[config.mk]
export PLATFORM = ihp-sg13g2
export DESIGN_NAME = seq_detect_param
export DESIGN_NICKNAME = d
export VERILOG_FILES = /design/src/rtl/seq_detect_param.sv
export SDC_FILE = /design/constraint.sdc
export NUM_CORES = 1
export LEC_CHECK = 0
export BUFFER_PORTS_ARGS = -buffer_cell sg13g2_buf_2
export CAP_MARGIN = 20
export CORE_MARGIN = 22
export CORE_UTILIZATION = 41
export CTS_CLUSTER_DIAMETER = 60
export DETAILED_ROUTE_END_ITERATION = 8
export MAX_ROUTING_LAYER = Metal4
export PLACE_DENSITY = 0.6
export SYNTH_ARGS = -nofsm -noshare
export SYNTH_HDL_FRONTEND = slang
export SYNTH_SLANG_ARGS = --single-unit
[constraint.sdc]
create_clock -name clk -period 2.8 [get_ports clk]
set_input_delay 0.28 -clock clk [delete_from_list [all_inputs] [get_ports clk]]
set_output_delay 0.28 -clock clk [all_outputs]
set_load 0.03 [all_outputs]
[src/rtl/seq_detect_param.sv]
// Parameterised serial pattern detector with runtime-loadable pattern,
// overlapping/non-overlapping match modes and a saturating match counter.
module seq_detect_param #(
    parameter int             N       = 7,
    parameter logic [N-1:0]   PATTERN = 7'b0101010,
    parameter int             OVERLAP = 1,
    parameter int             CNT_W   = 8
) (
    input  logic             clk,
    input  logic             rst,
    input  logic             din,
    input  logic             din_valid,
    input  logic             cfg_load,
    input  logic [N-1:0]     cfg_pattern,
    input  logic             clr_count,
    output logic             flag,
    output logic [CNT_W-1:0] match_count,
    output logic             count_sat
);

    localparam int             FW        = $clog2(N + 1);
    localparam logic [FW-1:0]  FILL_FULL = FW'(N);
    localparam logic [CNT_W-1:0] CNT_MAX = {CNT_W{1'b1}};

    logic [N-1:0]     pat_r,   pat_nxt_s;
    logic [N-1:0]     hist_r,  hist_nxt_s, hist_shift_s;
    logic [FW-1:0]    fill_r,  fill_nxt_s, fill_inc_s;
    logic             flag_r;
    logic             match_s;
    logic [CNT_W-1:0] count_r, count_nxt_s;
    logic             sat_r,   sat_nxt_s;

    // Pattern, history and fill update; detects a match on the accepted bit.
    always_comb begin
        pat_nxt_s    = pat_r;
        hist_nxt_s   = hist_r;
        fill_nxt_s   = fill_r;
        match_s      = 1'b0;
        hist_shift_s = {hist_r[N-2:0], din};
        fill_inc_s   = (fill_r == FILL_FULL) ? FILL_FULL : fill_r + FW'(1);
        if (cfg_load) begin
            pat_nxt_s  = cfg_pattern;
            hist_nxt_s = {N{1'b0}};
            fill_nxt_s = {FW{1'b0}};
        end else if (din_valid) begin
            hist_nxt_s = hist_shift_s;
            match_s    = (fill_inc_s == FILL_FULL) && (hist_shift_s == pat_r);
            // Non-overlapping mode restarts the window so no matched bit is reused
            if (match_s && (OVERLAP == 0)) begin
                fill_nxt_s = {FW{1'b0}};
            end else begin
                fill_nxt_s = fill_inc_s;
            end
        end else begin
            hist_nxt_s = hist_r;
            fill_nxt_s = fill_r;
        end
    end

    // Saturating match counter with sticky saturation flag; clear wins but still counts a same-edge match.
    always_comb begin
        count_nxt_s = count_r;
        sat_nxt_s   = sat_r;
        if (clr_count) begin
            count_nxt_s = match_s ? {{(CNT_W-1){1'b0}}, 1'b1} : {CNT_W{1'b0}};
            sat_nxt_s   = 1'b0;
        end else if (match_s) begin
            if (count_r == CNT_MAX) begin
                sat_nxt_s = 1'b1;
            end else begin
                count_nxt_s = count_r + {{(CNT_W-1){1'b0}}, 1'b1};
            end
        end else begin
            count_nxt_s = count_r;
        end
    end

    // State and output registers with synchronous reset.
    always_ff @(posedge clk) begin
        if (rst) begin
            pat_r   <= PATTERN;
            hist_r  <= {N{1'b0}};
            fill_r  <= {FW{1'b0}};
            flag_r  <= 1'b0;
            count_r <= {CNT_W{1'b0}};
            sat_r   <= 1'b0;
        end else begin
            pat_r   <= pat_nxt_s;
            hist_r  <= hist_nxt_s;
            fill_r  <= fill_nxt_s;
            flag_r  <= match_s;
            count_r <= count_nxt_s;
            sat_r   <= sat_nxt_s;
        end
    end

    assign flag        = flag_r;
    assign match_count = count_r;
    assign count_sat   = sat_r;

endmodule

Word level (Yosys, flattened, before mapping) --
Cells that the tools add are included.
Word-level totals: bits in registers 26, input port bits 13, word-level logic and storage cells 26, output and inout port bits 10
Cells by class: eq/ne operators 5, reductions and logical operators 6, add/sub/neg operators 2, multiplexer cells 7
Operators by type and width (count):
- 8-bit two-way mux | 3
- 8-bit by 1-bit adder with 8-bit output, second input constant | 1
- 8-bit == test, second input constant | 1
- 7-bit == test | 1
- 3-bit == test, second input constant | 2
- 2-bit AND reduction | 2
- 2-bit OR reduction | 2
- 3-bit by 1-bit adder with 3-bit output, second input constant | 1
- 1-bit two-way mux | 3
- 3-bit two-way mux | 1
- 2-bit != test, second input constant | 1
- 2-bit nonzero test | 1
- 1-bit logical AND | 1

Longest topological paths before layout --
Gate-level depths: netlist of run 1.
depth in word-level cells 8, mapped depth 5, depth with buffers taken out 5

Worst setup path after synthesis of run 1 --
No wires, ideal clock.
kind in2reg, from in din, to reg count_r[2] (netlist: match_count[2]), setup time 0.122 ns, slack 1.564 ns, buffers on the path 0, cell stages on the path 5, arrival 1.115 ns, cell sequence xnor2_1 -> nand4_1 -> nor3_2 -> and4_1 -> mux2_1
Between the ends: word-level cells in the longest chain between the ends 6
RTL lines:
- from (decl) | RTL line 11 | input logic din,
- 7-bit == test | RTL line 47 | match_s = (fill_inc_s == FILL_FULL) && (hist_shift_s == pat_r);
- 1-bit logical AND | RTL line 47
- 1-bit two-way mux | RTL line 45 | end else if (din_valid) begin
- 1-bit two-way mux | RTL line 41 | if (cfg_load) begin
- 2-bit nonzero test (no source line)
- 2-bit AND reduction (no source line)
- to (signal assigned) | RTL line 85 | count_r <= {CNT_W{1'b0}};
- to (signal assigned) | RTL line 92 | count_r <= count_nxt_s;
- to (decl) | RTL line 30 | logic [CNT_W-1:0] count_r, count_nxt_s;
No other way between the ends. A chain may end at the register's enable or synchronous reset.

Worst setup path after layout of run 1 --
from reg hist_r[0], to reg count_r[2] (netlist: match_count[2])
Between the ends: word-level cells in the longest chain between the ends 6
RTL lines:
- from (decl) | RTL line 26 | logic [N-1:0] hist_r, hist_nxt_s, hist_shift_s;
- from (signal assigned) | RTL line 82 | hist_r <= {N{1'b0}};
- from (signal assigned) | RTL line 89 | hist_r <= hist_nxt_s;
- 7-bit == test | RTL line 47
- 1-bit logical AND | RTL line 47
- 1-bit two-way mux | RTL line 45
- 1-bit two-way mux | RTL line 41
- 2-bit nonzero test (no source line)
- 2-bit AND reduction (no source line)
No other way between the ends.

==> impl_results.md, run 1 <==
- Num rows: 19
- Post-synth top cells: dfrbpq_1 (26), a21oi_1 (17), nand2_1 (13)
- Register area: 0.00127 mm²
- Critical Path RT: 2.88 ns
- GPL Wtd Cong: 0.599
- Worst reg-to-reg setup slack: 1.49 ns
- Cts repair resizes: 0
- Worst-Skew Late Latency: 0.19 ns
- Filler cells: 325
- Final Slew Violations: 0
- Hold Path Depth: 2
- MaxCap Viol Count: 0
- Clk slew on worst S/H paths: 0.05 ns
- Hold crit path type: in -> reg
- Worst-path cell chain: xnor2_1 > nand4_1 > nor3_2 > buf_1 > and4_1 > mux2_1
- Tcrit/Tclk final: 0.469
- RSZ-0062 raised after global routing: no
- CTS Hold Buffers Added: 0
- Ys Warns: 1
- First-pass detailed-route iteration total: 4
- Fmax: 0.762 GHz
- Cells on worst reg2reg path: 6
- Postcts setup bufs: 0
- Pre-CTS WS: 1.33 ns
- Gr ovfl total: 0
- Slew headroom: 0.930
- Tap cell count: 0
- Total power: 0.686 mW
- CTS root buf: buf_4
- Final hold violation count: 0
- Synthesis-to-finish area growth: 20.2%
- Dpl hpwl: 3.05 mm
- Synth top area cells: dfrbpq_1 (55%), a21oi_1 (6.6%), mux2_1 (5.5%)
- GRT Overall Usage: 0.0541
- Post-synthesis cell type count: 21
- Crit Path Category: reg -> reg
- Reg-to-reg endpoint: match_count[2]
- Setup crit end kind: flop
- Top-count cell post-synth: dfrbpq_1
- Routed WL per cell: 20.2 µm
- Num CTS Buffers: 5
- Clock sink count: 26
- Die area: 0.0143 mm²
- Initial antenna violation count: 0
- Pwr dens: 245 mW/mm²
- Post-layout util: 0.521
- Status: finished clean
- DR iter-0 viols: 49
- First-pass GRT wire length: 6.08 mm
- Tmin final: 1.31 ns
- Post-Syn Area: 0.00233 mm²
- Vias in the first global route: 1005
- #FFs+latches synth: 26
- Yosys top cell by area: dfrbpq_1
- Worst Tran Pin Value: 0.176 ns
- Slowest cell on crit path: dfrbpq_1
- Largest net degree at the start of global routing: 9
- Sequential-to-total area share from yosys stat: 0.547
- Vias per Instance: 5.25
- Max rail drop VDD: 0.00126 V
- Static leakage: 169 nW
- # H-tree levels: 2
- Critical path launch point type: flop
- CORE AREA: 0.00538 mm²
- Max-fanout violation count: 0
- Share of layout cells above drive strength 1: 0.154
- Residual DRC: 0
- Die height: 119 µm
- Clk_skew: 0.00453 ns
- Top_reg_cell synth: dfrbpq_1
- DRT Wirelength: 3.80 mm
- Crit path DAT: 1.39 ns
- PortBufs: 22
- Reg-to-Reg Start: hist_r[0]
- Top-level I/O count: 23
- Antenna Cells: 0
- Vias: 987
- Mapped Avg Cell Area: 17.5 µm²
- Worst setup slack after layout: 1.49 ns
- Cell count after synthesis: 133
- Fin Setup TNS: 0 ns
- Multi-input logic area: 991 µm²
- Initial core utilization: 0.433
- Post-layout net count: 201
- CTS Buffer Depth: 2
- Slowest stage delay, CP: 0.21 ns
- Hold path start: rst
- Antenna-violating nets left: 0
- TritonCTS clock tree: built
- Final setup vio count: 0
- CP Max Fanout: 8
- Hold Path End: match_count[0]
- Synth top area share: 0.547
- Die X: 119 µm
-- power by group --
part           total [mW]  internal (mW)  switching (mW)
Combinational      0.0335         0.0160          0.0176
Sequential          0.507          0.504         0.00299
Clock               0.145         0.0682          0.0771
Total               0.686          0.588          0.0977
-- critical path: cells and delay by family, from the launching register on --
family | cells | cell delay (ns)
AND/OR/NAND/NOR | 3 | 0.55
multiplexers | 1 | 0.16
buffers and inverters | 1 | 0.18
flip-flops | 1 | 0.21
XOR/XNOR | 1 | 0.10
-- area by class of cell --
class	instances	share of cell area
timing repair buffer	28	0.0868
multi-input combinational	97	0.354
inverter	4	0.00777
tie	26	0.0674
clock buffer	5	0.0259
sequential	26	0.455
clock inverter	2	0.00389
-- how the worst max path moves through the flow --
stage,startpoint,to,slack (ns),cells past startpoint
after floorplan,din,match_count[2],1.56,5
after global placement,din_valid,match_count[2],1.37,7
after detailed placement,din_valid,match_count[2],1.33,7
after CTS,hist_r[0],match_count[2],1.48,6
after global routing,hist_r[0],match_count[2],1.37,6
final,hist_r[0],match_count[2],1.49,6
-- cells by family (layout without fill, tap and decap cells) --
kind of cell	after synthesis	in the layout	synth area share
buf+inv	9	39	0.0249
xor+xnor	7	7	0.0436
simple gates	65	65	0.257
compound gates	18	18	0.0701
flops	26	26	0.547
mux	7	7	0.0545
other cells	1	26	0.00312
-- sequential cells by signal (all words and copies together), names as in the netlist --
signal,cells
match_count,8
pat_r,7
hist_r,6
fill_r,3
count_sat,1
flag,1
-- routing by layer --
layer | vias to the layer above | wire length, µm | track usage
Metal1 | 555 | - | -
Metal5 | - | 0 | -
Metal3 | 10 | 1640 | 0.0599
Metal2 | 422 | 2120 | 0.101
Metal4 | 0 | 42 | 0
-- stage by stage --
stage | std cells | hold slack, ns | cell area (µm²)
2_1_floorplan | 158 | 0.291 | 2510
3_3_place_gp | 181 | 0.284 | 2720
3_5_place_dp | 181 | 0.275 | 2720
4_1_cts | 188 | 0.228 | 2800
5_1_grt | 188 | 0.226 | 2800
6_report | 188 | 0.237 | 2800
-- placed cells by master (no fill, tap or decap), drive strengths merged, types with 3 or more instances in the layout --
| cell type | n |
|---|---|
| dfrbpq | 26 |
| mux2 | 7 |
| nand4 | 3 |
| and2 | 4 |
| nand2b | 11 |
| nor3 | 7 |
| nor2 | 10 |
| a21oi | 17 |
| xnor2 | 7 |
| nand3 | 4 |
| buf | 33 |
| or2 | 5 |
| tiehi | 26 |
| and4 | 5 |
| inv | 6 |
| nand2 | 13 |
No activity file was read; power rests on OpenSTA's default activity.
==> inputs of run 2 (changes only) <==
--- a/config.mk
+++ b/config.mk
@@ -12,7 +12,7 @@
 export CTS_CLUSTER_DIAMETER = 60
 export DETAILED_ROUTE_END_ITERATION = 8
 export MAX_ROUTING_LAYER = Metal4
-export PLACE_DENSITY = 0.6
+export PLACE_DENSITY = 0.63
 export SYNTH_ARGS = -nofsm -noshare
 export SYNTH_HDL_FRONTEND = slang
 export SYNTH_SLANG_ARGS = --single-unit
==> constraint.sdc (replaced) <==
create_clock -name clk -period 1.2 [get_ports clk]
set_input_delay 0.12 -clock clk [delete_from_list [all_inputs] [get_ports clk]]
set_output_delay 0.12 -clock clk [all_outputs]
set_load 0.03 [all_outputs]
==> run 2 against run 1 <==
  * Final area is 1.8% higher
  * Highest routed layer unchanged
  * Sequential power is 130% higher
  * Count of clock-buffer cells in the layout stayed put
  * Critical path type unchanged
  * Clock power is 140% higher
  * Final cell count is 2.1% higher
==> impl_results.md, run 2 (synthesis gave the netlist of run 1 again) <==
- Worst-Skew Late Latency: 0.19 ns (about the same)
- Top-level I/O count: 23 (unchanged)
- Reg-to-Reg Start: hist_r[0]
- Max FFs per register: 8 (unchanged)
- Slew headroom: 0.934 (+0.00367)
- Status: finished clean
- Vias: 994 (+0.71%)
- GPL Wtd Cong: 0.612 (+2.3%)
- Antenna Cells: 0 (unchanged)
- Post-layout net count: 205 (+2.0%)
- CP Max Fanout: 5 (-3)
- Commonest non-fill, non-tap cell in the layout: tiehi
- Sequential Power Share: 0.737 (-0.002)
- Max rail drop VDD: 0.00400 V (+220%)
- CTS Buffer Depth: 2 (unchanged)
- Multi-input logic area: 0.00101 mm² (+1.5%)
- Initial antenna violation count: 0 (unchanged)
- Die height: 119 µm (unchanged)
- Reg-to-reg endpoint: match_count[2]
- Crit Path Category: reg -> reg
- CORE AREA: 0.00538 mm² (unchanged)
- Hold path start: rst
- Worst-path cell chain: xnor2_1 > nand4_1 > nor3_2 > and4_1 > mux2_1
- Die X: 119 µm (unchanged)
- CTS Hold Buffers Added: 0 (unchanged)
- Gr ovfl total: 0 (unchanged)
- Sw power: 0.232 mW (+140%)
- Hold Path End: match_count[0]
- Clk slew on worst S/H paths: 0.05 ns (about the same)
- Critical path launch point type: flop
- Metal3 routed WL: 1.77 mm (+8.2%)
- GRT Overall Usage: 0.0562 (+0.00212)
- Residual DRC: 0 (unchanged)
- Worst reg-to-reg setup slack: 0.07 ns (-1.42 ns)
- Max-fanout violation count: 0 (unchanged)
- Comb pwr share: 0.050 (about the same)
- Setup crit end kind: flop
- Antenna-violating nets left: 0 (unchanged)
- MaxCap Viol Count: 0 (unchanged)
- Final Slew Violations: 0 (unchanged)
- Num rows: 19 (unchanged)
- Register area: 0.00128 mm² (+0.43%)
- Fmax: 0.886 GHz (+16%)
- Post-layout util: 0.530 (+0.00945)
- Vias in the first global route: 1016 (+1.1%)
- Tcrit/Tclk final: 0.940 (+0.471)
- Sw frac: 0.144 (+0.00188)
- Final hold violation count: 0 (unchanged)
- First-pass detailed-route iteration total: 4 (unchanged)
- Die area: 0.0143 mm² (unchanged)
- Critical Path RT: 1.28 ns (-1.60 ns)
- First-pass GRT wire length: 6.26 mm (+3.0%)
- Metal2 Routed Length: 2.17 mm (+2.2%)
- Clk_skew: 0.00167 ns (-0.00286 ns)
- Largest net degree at the start of global routing: 9 (unchanged)
- Cell internal pwr: 1.38 mW (+130%)
- Most frequent cells in the layout: tiehi (26), dfrbpq_1 (23), buf_2 (23)
- CTS root buf: buf_4
- Final non-filler cell total: 192 (+2.1%)
- Slowest cell on crit path: dfrbpq_2
- Clock sink count: 26 (unchanged)
- Crit path DAT: 1.21 ns (-0.18 ns)
- Tap cell count: 0 (unchanged)
- Initial core utilization: 0.433 (unchanged)
- DRT Wirelength: 3.97 mm (+4.5%)
- Final setup vio count: 0 (unchanged)
- Routed WL per cell: 20.7 µm (+2.3%)
- Vias per Instance: 5.18 (-1.4%)
- TritonCTS clock tree: built
- Fin Setup TNS: 0 ns (unchanged)
- # H-tree levels: 2 (unchanged)
- Placed Instances: 183 (+1.1%)
- Static leakage: 169 nW (+0.27%)
- WL Metal4: 30 µm (-29%)
- PortBufs: 22 (unchanged)
- Hold crit path type: in -> reg
- Tmin final: 1.13 ns (-0.185 ns)
- Share of layout cells above drive strength 1: 0.182 (+0.0280)
- Cells on worst reg2reg path: 5 (-1)
- Clock share of power: 0.213 (about the same)
- Worst Tran Pin Value: 0.167 ns (-0.00919 ns)
- Slowest stage delay, CP: 0.21 ns (about the same)
- Filler cells: 301 (-7.4%)
- Pwr dens: 564 mW/mm² (+130%)
- RSZ-0062 raised after global routing: yes
- Dpl hpwl: 3.13 mm (+2.6%)
- Num CTS Buffers: 5 (unchanged)
- Hold Path Depth: 2 (unchanged)
- Synthesis-to-finish area growth: 22.4%
- DR iter-0 viols: 40 (-18%)
## run 2: changes by cell type in the layout (fill, tap and decap cells not counted), sizes merged
cell,before,now
buf,33,37
## run 2: final cells by class
type | instances | area share
Inverter | 4 | 0.00763
Multi-Input combinational cell | 97 | 0.352
Clock inverter | 2 | 0.00382
Sequential cell | 26 | 0.448
Timing Repair Buffer | 32 | 0.0961
Clock buffer | 5 | 0.0254
Tie cell | 26 | 0.0662
## run 2: how the worst max path moves through the flow
stage              start        endpoint
4_1_cts        hist_r[0]  match_count[6]
2_1_floorplan  hist_r[3]  match_count[2]
3_3_place_gp   hist_r[0]  match_count[6]
5_1_grt        hist_r[4]  match_count[7]
3_5_place_dp   hist_r[0]  match_count[6]
6_report       hist_r[0]  match_count[2]
## run 2: critical path, delay by kind of cell (launching register included)
family                    cells  cell delay [ns]
muxes                         1             0.16
xor gates and xnor gates      1             0.09
and+or+nand+nor               3             0.56
DFF                           1             0.21
## run 2: timing repair
action | CTS | global route
setup buffers | 0 | 2
endpoints found under the setup margin | 1 | 7
resized for setup | 0 | 6
pin swaps | 1 | 6
## run 2: power groups by stage
stage               registers (mW)  logic, mW  clock network (mW)
floorplan                     1.20     0.0522                   0
global placement              1.20     0.0771                   0
detailed placement            1.20     0.0788                   0
CTS                           1.18     0.0792               0.365
global route                  1.18     0.0913               0.397
finish                        1.19     0.0806               0.342
## run 2: routing by layer
| layer | GRT usage | vias to the layer above | share of wire |
|---|---|---|---|
| Metal2 | 0.101 | 419 | 0.55 |
| Metal3 | 0.0647 | 12 | 0.45 |
| Metal4 | 0 | 0 | 0.0076 |
| Metal5 | - | - | 0 |
| Metal1 | - | 563 | - |
## run 2: per-stage QoR
step	hold slack [ns]	worst slack [ns]	power, mW	instance area, µm²
final	0.0780	0.0719	1.61	2850
after global routing	0.0630	-0.00847	1.67	2850
after CTS	0.0626	0.00576	1.63	2820
after detailed placement	0.275	0.00386	1.28	2730
after global placement	0.274	0.0352	1.28	2730
after floorplan	0.226	0.0447	1.25	2510
